[src/rtl/traffic_pkg.sv]
// rtl/traffic_pkg.sv - shared tap table, seed and width helpers for the traffic lane generator
package traffic_pkg;

    localparam logic [7:0] DEFAULT_SEED = 8'hA5;
    localparam logic [7:0] SEED_STEP    = 8'h3B;

    // Maximal-length feedback mask for a right-shifting Fibonacci LFSR.
    // Bit j set means state bit j feeds the new MSB; bit 0 is always set so
    // the characteristic polynomial has a constant term.
    function automatic logic [15:0] lfsr_taps(input int width);
        logic [15:0] taps;
        case (width)
            5:       taps = 16'h0009;
            6:       taps = 16'h0021;
            7:       taps = 16'h0041;
            8:       taps = 16'h0071;
            9:       taps = 16'h0021;
            10:      taps = 16'h0081;
            11:      taps = 16'h0201;
            12:      taps = 16'h0053;
            13:      taps = 16'h001B;
            14:      taps = 16'h002B;
            15:      taps = 16'h4001;
            16:      taps = 16'hA011;
            default: taps = 16'h0071;
        endcase
        return taps;
    endfunction

    // Counter width able to hold 0..max_val, never narrower than one bit.
    function automatic int cnt_width(input int max_val);
        int w;
        w = $clog2(max_val + 1);
        return (w < 1) ? 1 : w;
    endfunction

    // Per-lane seed: base ^ (lane * step), trimmed to the LFSR width; zero is illegal.
    function automatic logic [15:0] lane_seed(input int lane, input logic [7:0] base, input int width);
        logic [31:0] s;
        s = {24'd0, base} ^ (32'(lane) * {24'd0, SEED_STEP});
        s = s & ((32'd1 << width) - 32'd1);
        if (s == 32'd0) begin
            s = 32'd1;
        end
        return s[15:0];
    endfunction

endpackage

[src/rtl/lane_lfsr.sv]
// rtl/lane_lfsr.sv - per-lane Fibonacci LFSR that advances on demand
module lane_lfsr
    import traffic_pkg::*;
#(
    parameter int                LFSR_W = 8,
    parameter logic [LFSR_W-1:0] SEED   = {{(LFSR_W-1){1'b0}}, 1'b1}
) (
    input  logic              traffic_clk,
    input  logic              reset_n,
    input  logic              advance,
    output logic [LFSR_W-1:0] rand_q
);

    localparam logic [LFSR_W-1:0] TAPS = LFSR_W'(lfsr_taps(LFSR_W));

    logic [LFSR_W-1:0] lfsr_d;

    // Shift right, feed the XOR of the tapped bits into the MSB; hold when not advancing.
    always_comb begin
        lfsr_d = rand_q;
        if (advance) begin
            lfsr_d = {^(rand_q & TAPS), rand_q[LFSR_W-1:1]};
        end
    end

    // State register; a nonzero seed keeps the sequence off the all-zero lockup state.
    always_ff @(posedge traffic_clk or negedge reset_n) begin
        if (!reset_n) begin
            rand_q <= SEED;
        end else begin
            rand_q <= lfsr_d;
        end
    end

endmodule

[src/rtl/traffic_lane_gen.sv]
// rtl/traffic_lane_gen.sv - multi-lane random car arrival source with per-lane queue and headway
module traffic_lane_gen
    import traffic_pkg::*;
#(
    parameter int         NUM_LANES   = 2,
    parameter int         LFSR_W      = 8,
    parameter int         LEVEL_W     = 5,
    parameter int         QUEUE_DEPTH = 15,
    parameter int         DEPART_GAP  = 2,
    parameter logic [7:0] SEED_BASE   = DEFAULT_SEED,
    localparam int        CNT_W       = cnt_width(QUEUE_DEPTH)
) (
    input  logic                         traffic_clk,
    input  logic                         reset_n,
    input  logic                         enable,
    input  logic [NUM_LANES-1:0]         lane_green,
    input  logic [NUM_LANES*LEVEL_W-1:0] traffic_lvl,
    output logic [NUM_LANES-1:0]         add_car,
    output logic [NUM_LANES*CNT_W-1:0]   queue_count,
    output logic [NUM_LANES-1:0]         car_waiting,
    output logic [NUM_LANES-1:0]         queue_full,
    output logic [NUM_LANES-1:0]         car_dropped
);

    localparam int             GAP_W = cnt_width(DEPART_GAP);
    localparam logic [CNT_W-1:0] FULL  = CNT_W'(QUEUE_DEPTH);

    for (genvar i = 0; i < NUM_LANES; i++) begin : g_lane
        localparam logic [LFSR_W-1:0] LANE_SEED = LFSR_W'(lane_seed(i, SEED_BASE, LFSR_W));

        logic [LFSR_W-1:0] lfsr_state;
        logic [LFSR_W-1:0] rand_ext;
        logic [LFSR_W-1:0] lvl_ext;
        logic              arrive;
        logic              depart;
        logic [CNT_W-1:0]  count_q, count_d;
        logic [GAP_W-1:0]  headway_q, headway_d;
        logic              add_q, add_d;
        logic              drop_q, drop_d;

        lane_lfsr #(
            .LFSR_W (LFSR_W),
            .SEED   (LANE_SEED)
        ) u_lfsr (
            .traffic_clk (traffic_clk),
            .reset_n     (reset_n),
            .advance     (enable),
            .rand_q      (lfsr_state)
        );

        // The random draw is the top LEVEL_W bits of the pre-shift state.
        assign rand_ext = lfsr_state >> (LFSR_W - LEVEL_W);
        assign lvl_ext  = LFSR_W'(traffic_lvl[i*LEVEL_W +: LEVEL_W]);
        assign arrive   = enable && (lvl_ext > rand_ext);
        assign depart   = lane_green[i] && (count_q != '0) && (headway_q == '0);

        // Queue, headway and pulse next-state; a simultaneous arrival and departure cancel out.
        always_comb begin
            count_d   = count_q;
            headway_d = headway_q;
            add_d     = 1'b0;
            drop_d    = 1'b0;
            if (depart) begin
                add_d     = 1'b1;
                headway_d = GAP_W'(DEPART_GAP);
                if (!arrive) begin
                    count_d = count_q - CNT_W'(1);
                end
            end else begin
                if (headway_q != '0) begin
                    headway_d = headway_q - GAP_W'(1);
                end
                if (arrive) begin
                    if (count_q == FULL) begin
                        drop_d = 1'b1;
                    end else begin
                        count_d = count_q + CNT_W'(1);
                    end
                end
            end
        end

        // Lane state registers; reset discards any pulse in flight.
        always_ff @(posedge traffic_clk or negedge reset_n) begin
            if (!reset_n) begin
                count_q   <= '0;
                headway_q <= '0;
                add_q     <= 1'b0;
                drop_q    <= 1'b0;
            end else begin
                count_q   <= count_d;
                headway_q <= headway_d;
                add_q     <= add_d;
                drop_q    <= drop_d;
            end
        end

        assign add_car[i]                    = add_q;
        assign car_dropped[i]                = drop_q;
        assign queue_count[i*CNT_W +: CNT_W] = count_q;
        assign car_waiting[i]                = (count_q != '0);
        assign queue_full[i]                 = (count_q == FULL);
    end

endmodule

[config.mk]
export PLATFORM = asap7
export DESIGN_NAME = traffic_lane_gen
export DESIGN_NICKNAME = d
export VERILOG_FILES = /design/src/rtl/traffic_pkg.sv /design/src/rtl/lane_lfsr.sv /design/src/rtl/traffic_lane_gen.sv
export SDC_FILE = /design/constraint.sdc
export NUM_CORES = 1
export LEC_CHECK = 0
export ABC_AREA = 1
export CORE_MARGIN = 3
export CORE_UTILIZATION = 40
export CORNER = BC
export DETAILED_ROUTE_END_ITERATION = 16
export DONT_BUFFER_PORTS = 1
export PLACE_DENSITY = 0.55
export SLEW_MARGIN = 20
export SYNTH_ARGS = -nofsm -noshare
export SYNTH_HDL_FRONTEND = slang
export SYNTH_SLANG_ARGS = --single-unit
export TNS_END_PERCENT = 10
[constraint.sdc]
# times in ps, capacitances in fF
create_clock -name traffic_clk -period 250 [get_ports traffic_clk]
set_input_delay 50 -clock traffic_clk [delete_from_list [all_inputs] [get_ports traffic_clk]]
set_output_delay 50 -clock traffic_clk [all_outputs]
set_load 10 [all_outputs]
Word-level counts from Yosys, hierarchy flattened
Cells that the tools add are included.

operators by class
  add/sub/neg operators = 6
  multipliers = 0
  divide/modulo/power cells = 0
  magnitude comparators = 2
  eq/ne operators = 6
  shift operators = 0
  mux-type cells = 20
  bitwise gates (word level) = 0
  reduce and logical (&&, ||, !) cells = 20

operators by type and width
  kind                                                                 number
  4-bit two-way mux                                                    8
  8-bit parity                                                         2
  2-bit nonzero test                                                   6
  5-bit > comparator                                                   2
  4-bit by 1-bit adder with 4-bit output (second input constant)       2
  4-bit == test (second input constant)                                2
  1-bit two-way mux                                                    8
  2-bit two-way mux                                                    4
  4-bit nonzero test                                                   2
  4-bit by 1-bit subtractor with 4-bit output (second input constant)  2
  1-bit logical AND                                                    6
  3-bit AND reduction                                                  2
  2-bit zero test                                                      2
  2-bit by 1-bit != test with 1-bit output (second input constant)     2
  2-bit != test (second input constant)                                2
  2-bit by 1-bit subtractor with 2-bit output (second input constant)  2

storage, ports and cells
  bits in registers = 32
  bits in latches = 0
  memory bits (writable) = 0
  bits in read-only memories = 0
  input port bits = 15
  output and inout port bits = 16
  logic and storage cells = 64
  memories kept = 0

Longest topological paths before layout
Gate-level depths: netlist (run 1).

  word-level depth = 5
  depth in mapped cells = 10
  depth with buffers taken out = 10

Hierarchy
A second synthesis (run 1) with hierarchy kept.

second synthesis, totals
  cells, all modules = 243
  area, all modules = 33.053 sq um

by module, submodules not included
  module            times used  cells each  area an instance (sq um)  sequential area each (sq um)
  traffic_lane_gen  1           159         20.893                    6.065
  lane_lfsr         2           42          6.080                     3.033

Worst setup path after synthesis (run 1)
Ideal clock, no wire load.

  path type = flip-flop to flip-flop
  from = reg g_lane[1].count_q[1]
  to = reg g_lane[1].count_q[0]
  setup time = 7.3 ps
  arrival time = 203.0 ps
  required time = 242.7 ps
  slack = 39.7 ps
  cell stages (with the launch flop) = 8
  buffers on the path = 0
  period minus slack after synthesis = 210.3 ps
  path through = DFFASRHQNx1 INVx3 AND4x2 AO21x2 NOR2x2 INVx4 NAND2x2 XOR2x1

between the ends
  elaborated cells between the ends (all ways) = 9
  classes of those cells = 3 x eq/ne; 1 x mux; 5 x reduce/logical

RTL lines
  element                                                    RTL line                source
  from (decl)                                                traffic_lane_gen.sv:36  logic [CNT_W-1:0] count_q, count_d;
  from (signal assigned)                                     traffic_lane_gen.sv:91  count_q <= count_d;
  4-bit == test                                              -
  net queue_full[1]                                          traffic_lane_gen.sv:21  output logic [NUM_LANES-1:0] queue_full,
  2-bit by 1-bit != test with 1-bit output (no source line)  -
  3-bit AND reduction (no source line)                       -

The timed path passes the listed nets, and every way through them passes these cells.
A chain may end at the register's enable or synchronous reset.

Worst setup path in the final report (run 1)
  from = reg g_lane[1].count_q[1]
  to = out queue_full[1]

between the ends
  longest elaborated chain between the ends = 1

ends and longest elaborated chain
  element        RTL line                 source
  4-bit == test  traffic_lane_gen.sv:102  assign queue_full[i] = (count_q == FULL);
  to (decl)      traffic_lane_gen.sv:21

Every way passes these cells.

==> summary.md, run 1 <==
| Metric | Value |
|---|---|
| Status | `finished clean` |
| Final Hold Vio Count | `0` |
| Die area | `214 um^2` |
| CP Capture Type | `primary output` |
| Register bit total from synthesis | `32` |
| Fin worst setup slack | `15.0 ps` |
| Critical Path Source Type | `flop` |
| Worst skew pair latency | `38 ps` |
| Share of layout cells above drive strength 1 | `28.0%` |
| Global Route Usage Sum | `2.99%` |
| Total clock buffers created by CTS | `5` |
| RSZ-0062 raised after global routing | `no` |
| Row count | `31` |
| Critical Path Fanout Max | `4` |
| Drt drc | `0` |
| Area leader, netlist | `DFFASRHQNx1` |
| Pins Over Slew Limit | `0` |
| Final WL | `497 um` |
| VDD IR-drop max | `7540 uV` |
| Die Y | `14.6 um` |
| Root Driver | `BUFx2` |
| Synth top cells by count | `DFFASRHQNx1, INVx1, NAND2x1, OAI21x1, NOR2x1` |
| Vias in the first global route | `1517` |
| Core area | `71.9 um^2` |
| N_diodes | `0` |
| Gpl congestion | `0.562` |
| Max Clock Skew | `3.15 ps` |
| Largest net degree at the start of global routing | `37` |
| Period Utilization, post-route | `94.0%` |
| Maximum buffer depth of the clock tree | `2` |
| Pre-CTS WS | `48.3 ps` |
| Post-Syn Area per Cell | `0.145 um^2` |
| IO Port Bufs | `0` |
| Final setup vio count | `0` |
| HP Class | `input pin to flop` |
| Syn-to-layout area delta | `12.7%` |
| Relative slew slack | `60.9%` |
| Vias | `1631` |
| Post-synthesis cell area | `29.7 um^2` |
| Final Util | `46.5%` |
| Total grt overflow | `0` |
| Pwr/cell area | `38500 nW/um^2` |
| FF-to-FF setup slack | `46 ps` |
| Worst slew pin tran | `125 ps` |
| Post-Layout Cell Count | `301` |
| Worst Path Arrival | `185 ps` |
| Critical path class | `flop to primary output` |
| NumNets Final | `253` |
| Post-synth top area share | `40.9%` |
| Sink Count | `32` |
| Minimum clock period | `235 ps` |
| Post-synthesis cell type count | `31` |
| DR vias/cell | `5.42` |
| Max capacitance violation total | `0` |
| Reg clk slew, reported paths | `23 ps` |
| Adder-Cell Fraction of Synth Area | `0%` |
| Top Ports | `31` |
| Hpwl dp | `398 um` |
| FFs w/ async S/R, synth | `100%` |
| Ys Warns | `1` |
| Global-route wire length before repair | `801 um` |
| Xor-xnor portion of the synthesized cell area | `8.21%` |
| Cells after synthesis | `205` |
| Initial Util | `41.3%` |
| Compound-Gate Fraction of Synth Area | `17.1%` |
| WP data required | `200 ps` |
| P_leak | `16.2 nW` |
| H-Tree Depth | `2` |
| Setup Buffers After CTS | `0` |
| Placed cells | `292` |
| Seq/Total Area, Yosys | `40.9%` |
| Top-count cell post-synth | `DFFASRHQNx1` |
| FMAX | `4260 MHz` |
| CTS tree | `built` |
| Synth top area cells | `DFFASRHQNx1, XOR2x2, OAI21x1, NAND2x1, INVx1` |
| Number of DRC markers in iteration 0 | `20` |
| Simple-Gate Fraction of Synth Area | `24.3%` |
| Ys flop type | `DFFASRHQNx1` |
| Largest family of logic cells by synthesized area | `simple AND/OR/NAND/NOR gates` |
| TritonRoute pass-1 iters | `2` |
| Die width | `14.6 um` |
| Antenna-violating nets left | `0` |
| Drt wl/cell | `1.65 um` |
| Fin Setup TNS | `0 ps` |
## final cells by class
type	instances	area, um^2
clock buffer	8	1.01
timing repair buffer	5	0.423
multi-input combinational	123	14.7
tie	32	1.40
inverter	39	1.94
sequential	32	12.1
fill	389	38.4
tap	62	1.81
## cells by family after synthesis
| logic type | Yosys count |
|---|---|
| buffers and inverters | 49 |
| xor gates and xnor gates | 15 |
| other | 1 |
| AOI/OAI and AO/OA | 46 |
| and+or+nand+nor | 62 |
| DFF | 32 |
## registers in the layout, summed over array words and instances (netlist names)
signal / count
g_lane.headway_q: 4
g_lane.add_q: 2
g_lane.u_lfsr.rand_q: 16
g_lane.count_q: 8
g_lane.drop_q: 2
## cells in the final DEF (no fill, tap or decap), types with 2 or more instances in the layout
cell and n:
BUFx3 4, OAI22x1 2, AOI21x1 4, NOR2x2 8
BUFx12 2, AOI22x1 5, NAND2x2 9, XOR2x1 2
OAI21x1 14, INVx2 5, NAND2x1 16, NOR2x1 13
NAND3x1 5, INVx1 30, BUFx2 6, AND3x1 3
INVx4 3, AND2x2 2, XOR2x2 12, NOR3x1 2
OA21x2 8, DFFASRHQNx1 32, TIEHIx1 32, AO21x1 12
## per-layer routing
metal / wire (um) / vias to the layer above / global-route usage (%)
M7: 0 / - / 0
M4: 41 / 27 / 1.74
M2: 189 / 889 / 5.99
M5: 37 / 0 / 1.49
M3: 227 / 52 / 5.46
M1: - / 663 / -
M6: 0 / 0 / 0
## power breakdown
group          switching [mW]  internal (mW)
registers              0.0971          0.275
clock network          0.0675         0.0986
logic                   0.452          0.298
## what timing repair did
| item | CTS | global route |
|---|---|---|
| resized for setup | 0 | 0 |
| hold buffers | 1 | 0 |
| endpoints found under the hold margin | 32 | 0 |
| endpoints found under the setup margin | 0 | 0 |
## stage by stage
stage	power (mW)	area [um^2]	hold WS, ps
finish	1.29	33.4	13.9
global route	1.34	33.4	11.4
CTS	1.30	33.4	14.3
detailed placement	1.13	32.4	34.4
global placement	1.13	32.4	34.4
floorplan	1.08	31.0	24.2
## critical path, stage by stage (launching register included)
cell	delay [ps]
DFFASRHQNx1	60
INVx3	27
AND4x2	33
BUFx3	23
## final timing paths
path | depth (start not counted) | endpoint | from
min | 1 | g_lane[0].u_lfsr.rand_q[7] | enable
min reg2reg | 1 | g_lane[1].headway_q[1] | g_lane[1].headway_q[1]
max in group asynchronous | 1 | g_lane[1].u_lfsr.rand_q[4] | reset_n
max | 3 | queue_full[1] | g_lane[1].count_q[1]
min in group asynchronous | 1 | g_lane[0].count_q[2] | reset_n
max reg2reg | 10 | g_lane[0].count_q[2] | g_lane[0].count_q[1]
No activity file was read; power rests on OpenSTA's default activity.
==> run 2: changes to the inputs <==
- ABC_AREA: 1 -> default
- REMOVE_ABC_BUFFERS: default -> 1
==> summary.md, run 2 <==
| Metric | Value |
|---|---|
| Status | `finished clean` |
| Number of DRC markers in iteration 0 | `74 (+270%)` |
| M3 WL | `247 um (+8.8%)` |
| Ys Warns | `1 (unchanged)` |
| Post-synthesis cell area | `27.8 um^2 (-6.3%)` |
| Number of fill cells in the layout | `360 (-7.5%)` |
| Final WL | `543 um (+9.3%)` |
| Antenna-violating nets left | `0 (unchanged)` |
| Gpl congestion | `0.565 (+0.62%)` |
| HP Class | `input pin to flop` |
| VDD IR-drop max | `4900 uV (-35%)` |
| P_leak | `15.5 nW (-4.2%)` |
| Syn-to-layout area delta | `11.6%` |
| Worst slew pin tran | `118 ps (-6.84 ps)` |
| Finished layout cell area | `31.0 um^2 (-7.2%)` |
| Relative slew slack | `63.1% (+2.1 points)` |
| FMAX | `4210 MHz (-1.2%)` |
| Top Ports | `31 (unchanged)` |
| Die area | `205 um^2 (-3.8%)` |
| Synth top cells by count | `DFFASRHQNx1, INVx1, OA21x2, NAND2x1, AND2x2` |
| Post-Syn Area per Cell | `0.143 um^2 (-1.5%)` |
| Seq/Total Area, Yosys | `43.7% (+2.8 points)` |
| TritonRoute pass-1 iters | `4 (+2)` |
| Max Clock Skew | `3.24 ps (+0.0876 ps)` |
| Share of layout cells above drive strength 1 | `32.0% (+4.0 points)` |
| Vias in the first global route | `1696 (+12%)` |
| Minimum clock period | `238 ps (+2.82 ps)` |
| IO Port Bufs | `0 (unchanged)` |
| Synth top area cells | `DFFASRHQNx1, OA21x2, NAND2x1, INVx1, XNOR2x2` |
| NumNets Final | `242 (-4.3%)` |
| Maximum buffer depth of the clock tree | `2 (unchanged)` |
| WP data required | `200 ps (about the same)` |
| Critical path class | `flop to primary output` |
| Drt wl/cell | `1.90 um (+15%)` |
| Final Hold Vio Count | `0 (unchanged)` |
| Pins Over Slew Limit | `0 (unchanged)` |
| Reg clk slew, reported paths | `24 ps (about the same)` |
| Core area | `64.7 um^2 (-10%)` |
| Crit-path max cell delay | `67 ps (+7 ps)` |
| Global Route Usage Sum | `3.22% (+0.23 points)` |
| Register bit total from synthesis | `32 (unchanged)` |
| Fin Setup TNS | `0 ps (unchanged)` |
| Ys flop type | `DFFASRHQNx1` |
| M2 wire length | `213 um (+13%)` |
| Reg with most FFs | `g_lane.u_lfsr.rand_q` |
| Leading registers by flop count | `g_lane.u_lfsr.rand_q (16), g_lane.count_q (8), g_lane.headway_q (4)` |
| Slowest-stage cell, CP | `DFFASRHQNx1` |
| Vias | `1821 (+12%)` |
| CP cell instances | `OR4x2, INVx1` |
| Post-synth top area share | `43.7% (+2.8 points)` |
| Critical Path Fanout Max | `10 (+6)` |
| Die Y | `14.3 um (-1.9%)` |
| PostCTS Resize Cnt | `0 (unchanged)` |
| Global-route wire length before repair | `865 um (+8.0%)` |
| RSZ-0062 raised after global routing | `no` |
| FFs w/ async S/R, synth | `100% (unchanged)` |
| Placed inst area | `30.0 um^2 (-7.3%)` |
| WL M4 | `48 um (+17%)` |
| CTS tree | `built` |
| Period Utilization, post-route | `95.1% (+1.1 points)` |
| Total grt overflow | `0 (unchanged)` |
| Commonest cells after routing, fill and taps aside | `DFFASRHQNx1, TIEHIx1, INVx1, OA21x2, NAND2x1` |
| Sink Count | `32 (unchanged)` |
| Top-count cell post-synth | `DFFASRHQNx1` |
| Cells after synthesis | `195 (-4.9%)` |
| Initial Util | `43.0% (+1.7 points)` |
| Critical Path Source Type | `flop` |
| Max capacitance violation total | `0 (unchanged)` |
| Worst Path Buf+Inv | `1 (-1)` |
| Worst skew pair latency | `38 ps (about the same)` |
| Total clock buffers created by CTS | `5 (unchanged)` |
| CP Capture Type | `primary output` |
| N_diodes | `0 (unchanged)` |
| Root Driver | `BUFx2` |
| Post-synthesis cell type count | `36 (+16%)` |
| FF-to-FF setup slack | `34 ps (-12 ps)` |
| Hpwl dp | `409 um (+2.9%)` |
| DR vias/cell | `6.37 (+18%)` |
| Worst Path Arrival | `188 ps (+3 ps)` |
| Die width | `14.3 um (-1.9%)` |
| Area leader, netlist | `DFFASRHQNx1` |
| Max reg flops | `16 (unchanged)` |
| Final setup vio count | `0 (unchanged)` |
| Pwr/cell area | `36200 nW/um^2 (-6.0%)` |
| Cell family with most CP delay | `flip-flops` |
| Largest net degree at the start of global routing | `33 (-11%)` |
| H-Tree Depth | `2 (unchanged)` |
| Row count | `29 (-6.5%)` |
| Drt drc | `0 (unchanged)` |
[run 2: repair_timing]
item | 4_1_cts | 5_1_grt
setup endpoints to repair | 0 | 1
endpoints found under the hold margin | 32 | 0
setup buffers | 0 | 2
hold buffers | 1 | 0
[run 2: stage by stage]
step / power, mW / hold WS (ps) / instances / util (%) / setup slack, ps
floorplan: 0.917 / 24.2 / 213 / - / 34.1
global placement: 0.977 / 34.5 / 275 / 46.3 / 42.5
detailed placement: 0.984 / 34.5 / 275 / 46.3 / 38.8
CTS: 1.12 / 13.0 / 284 / 47.7 / 7.03
global route: 1.16 / 11.3 / 286 / 47.9 / 3.31
finish: 1.12 / 13.3 / 286 / 47.9 / 12.2
[run 2: final timing paths]
| check | depth (start not counted) | endpoint | startpoint |
|---|---|---|---|
| worst min-delay path | 1 | g_lane[0].u_lfsr.rand_q[5] | enable |
| max in group asynchronous | 1 | g_lane[0].u_lfsr.rand_q[2] | reset_n |
| worst max-delay path | 2 | queue_full[0] | g_lane[0].count_q[1] |
| worst min register to register | 1 | g_lane[1].headway_q[1] | g_lane[1].headway_q[1] |
| worst max register to register | 6 | g_lane[0].count_q[1] | g_lane[0].u_lfsr.rand_q[4] |
| min in group asynchronous | 1 | g_lane[1].count_q[1] | reset_n |
[run 2: kinds of logic (layout without fill, tap and decap cells)]
kind of cell | count (synthesis) | in the layout | share of synthesized area, %
DFF | 32 | 32 | 43.7
AOI/OAI and AO/OA | 55 | 55 | 22.8
other | 1 | 32 | 0.157
xor gates and xnor gates | 9 | 9 | 5.25
and+or+nand+nor | 57 | 57 | 19.2
buffers and inverters | 41 | 43 | 8.97
[run 2: area by class of cell]
class                      count  area, um^2  area share, %
tap                           58        1.69           5.45
timing repair buffer           7       0.598           1.93
inverter                      28        1.28           4.14
tie                           32        1.40           4.51
multi-input combinational    121        13.1           42.3
sequential                    32        12.1           39.1
clock inverter                 1      0.0729          0.235
clock buffer                   7       0.714           2.30
[run 2: layer usage]
metal | part of all wire (%) | track usage, % | vias to the layer above
M3 | 45 | 5.78 | 82
M6 | 0 | 0 | 0
M2 | 39 | 6.90 | 1030
M5 | 6.1 | 1.55 | 0
M7 | 0 | 0 | -
M1 | - | - | 684
M4 | 8.8 | 1.58 | 25
[run 2: power by group]
part           leakage [nW]  total [mW]  switching (mW)  internal, mW
Combinational          11.1       0.591           0.317         0.274
Clock                 0.571       0.133          0.0680        0.0649
Sequential             3.83       0.399           0.108         0.290
Total                  15.5        1.12           0.493         0.629
==> run 3: changes to the inputs <==
- CAP_MARGIN: default -> 40
- GPL_TIMING_DRIVEN: default -> 0
- PLACE_DENSITY: 0.55 -> 0.64
==> summary.md, run 3 (synthesized netlist as in run 2, its figures left out) <==
| Metric | Value |
|---|---|
| Status | `finished clean` |
| Pwr/cell area | `35700 nW/um^2 (-1.4%)` |
| Global Route Usage Sum | `3.02% (-0.20 points)` |
| Initial Util | `43.0% (unchanged)` |
| N_diodes | `0 (unchanged)` |
| Total grt overflow | `0 (unchanged)` |
| Antenna-violating nets left | `0 (unchanged)` |
| Minimum clock period | `237 ps (-0.832 ps)` |
| Maximum buffer depth of the clock tree | `2 (unchanged)` |
| FF-to-FF setup slack | `37 ps (+3 ps)` |
| Die Y | `14.3 um (unchanged)` |
| Largest net degree at the start of global routing | `33 (unchanged)` |
| Top Usage Layer GRT | `M2` |
| CP cell instances | `OR4x2, INVx1` |
| P_leak | `15.2 nW (-1.7%)` |
| Drt drc | `0 (unchanged)` |
| Share of layout cells above drive strength 1 | `30.8% (-1.2 points)` |
| HP Class | `input pin to flop` |
| Slowest-stage cell, CP | `DFFASRHQNx1` |
| VDD IR-drop max | `4520 uV (-7.9%)` |
| M4 Resource Use GR | `1.60% (+0.019 points)` |
| Max reg flops | `16 (unchanged)` |
| Number of DRC markers in iteration 0 | `73 (-1.4%)` |
| Number of fill cells in the layout | `361 (+0.28%)` |
| Vias in the first global route | `1603 (-5.5%)` |
| Fin Hold WS | `14.9 ps (+1.57 ps)` |
| Commonest cells after routing, fill and taps aside | `DFFASRHQNx1, TIEHIx1, INVx1, OA21x2, NAND2x1` |
| Worst R2R Path Depth | `6 (unchanged)` |
| Total clock buffers created by CTS | `5 (unchanged)` |
| Fin Setup TNS | `0 ps (unchanged)` |
| CTS tree | `built` |
| Reg2reg end | `g_lane[0].count_q[1]` |
| Worst slew pin tran | `120 ps (+1.66 ps)` |
| Worst skew pair latency | `36 ps (-2 ps)` |
| Relative slew slack | `62.5% (-0.52 points)` |
| Crit. Startpoint | `g_lane[0].count_q[1]` |
| RSZ-0062 raised after global routing | `no` |
| WP data required | `200 ps (about the same)` |
| Hold wc startpoint | `enable` |
| Period Utilization, post-route | `94.8% (-0.33 points)` |
| Drt wl/cell | `1.78 um (-6.1%)` |
| Gpl congestion | `0.540 (-4.4%)` |
| NumNets Final | `239 (-1.2%)` |
| Pins Over Slew Limit | `0 (unchanged)` |
| Critical path class | `flop to primary output` |
| Root Driver | `BUFx2` |
| Critical Path Fanout Max | `10 (unchanged)` |
| CP Capture Type | `primary output` |
| H-Tree Depth | `2 (unchanged)` |
| Leading registers by flop count | `g_lane.u_lfsr.rand_q (16), g_lane.count_q (8), g_lane.headway_q (4)` |
| Worst hold path stage count | `1 (unchanged)` |
| Die width | `14.3 um (unchanged)` |
| Sink Count | `32 (unchanged)` |
| Critical Path Source Type | `flop` |
| Global-route wire length before repair | `812 um (-6.1%)` |
| Worst Path Buf+Inv | `1 (unchanged)` |
| M2 usage | `6.44% (-0.46 points)` |
| TritonRoute pass-1 iters | `2 (-2)` |
| Max Clock Skew | `2.52 ps (-0.724 ps)` |
| Vias | `1757 (-3.5%)` |
| Total power | `1.09 mW (-2.5%)` |
| PostCTS Resize Cnt | `0 (unchanged)` |
| WHS Endpoint | `g_lane[0].u_lfsr.rand_q[3]` |
| Final Hold Vio Count | `0 (unchanged)` |
| Hpwl dp | `383 um (-6.5%)` |
| Worst Path Arrival | `187 ps (about the same)` |
| Row count | `29 (unchanged)` |
| IO Port Bufs | `0 (unchanged)` |
| DR vias/cell | `6.23 (-2.1%)` |
| Cell family with most CP delay | `flip-flops` |
| Core area | `64.7 um^2 (unchanged)` |
| Syn-to-layout area delta | `10.4%` |
| Max capacitance violation total | `0 (unchanged)` |
| Crit-path max cell delay | `67 ps (about the same)` |
| FMAX | `4220 MHz (+0.35%)` |
| Final WL | `503 um (-7.4%)` |
| Reg with most FFs | `g_lane.u_lfsr.rand_q` |
| Die area | `205 um^2 (unchanged)` |
| Top Ports | `31 (unchanged)` |
| Reg clk slew, reported paths | `21 ps (-3 ps)` |
| Final setup vio count | `0 (unchanged)` |
| GR Layer Usage M3 | `5.02% (-0.76 points)` |
| Origin of the critical flop-to-flop path | `g_lane[0].u_lfsr.rand_q[4]` |
[run 3: cell count changes in the layout (fill, tap and decap cells not counted)]
| cell | previous run | this run |
|---|---|---|
| BUFx3 | 6 | 3 |
| INVx3 | 1 | 0 |
[run 3: worst reg2reg max path, stage by stage, from the launching register on]
cell         delay [ps]
DFFASRHQNx1          57
OA211x2              28
OA22x2               19
OA211x2              30
NOR2x1               23
OR5x1                23
AND3x2               20
[run 3: metrics by stage]
| stage | cell area [um^2] | std cells | setup WS [ps] | utilization (%) |
|---|---|---|---|---|
| after detailed placement | 29.6 | 271 | 21.4 | 45.8 |
| after global routing | 30.7 | 282 | 5.30 | 47.4 |
| after global placement | 29.6 | 271 | 21.4 | 45.8 |
| after floorplan | 27.9 | 213 | 34.1 | - |
| final | 30.7 | 282 | 13.0 | 47.4 |
| after CTS | 30.4 | 279 | 6.06 | 47.0 |
[run 3: worst max path at each step]
stage / endpoint / depth (start not counted)
6_report: queue_full[0] / 2
5_1_grt: queue_full[0] / 2
4_1_cts: queue_full[0] / 2
3_5_place_dp: g_lane[0].count_q[2] / 6
3_3_place_gp: g_lane[0].count_q[2] / 6
2_1_floorplan: g_lane[0].count_q[2] / 6
[run 3: cell type report]
class,count,area [um^2],area share (%)
Timing Repair Buffer,4,0.335,1.09
Multi-Input combinational cell,121,13.1,42.8
Sequential cell,32,12.1,39.5
Clock buffer,7,0.714,2.33
Inverter,28,1.28,4.18
Tie cell,32,1.40,4.56
Tap cell,58,1.69,5.51
[run 3: report_power, final]
group	total, mW	leakage (nW)	switching (mW)	internal, mW
clock network	0.125	0.522	0.0621	0.0628
logic	0.576	10.9	0.313	0.262
registers	0.394	3.83	0.103	0.290
[run 3: timing repair]
action / 4_1_cts / 5_1_grt
hold buffers: 1 / 0
setup buffers: 0 / 3
endpoints found under the setup margin: 0 / 1
endpoints found under the hold margin: 32 / 0
[run 3: layer usage]
metal	up-vias	wire length, um
M3	80	213
M1	678	-
M6	0	0
M2	972	196
M4	27	48
M7	-	0
M5	0	45
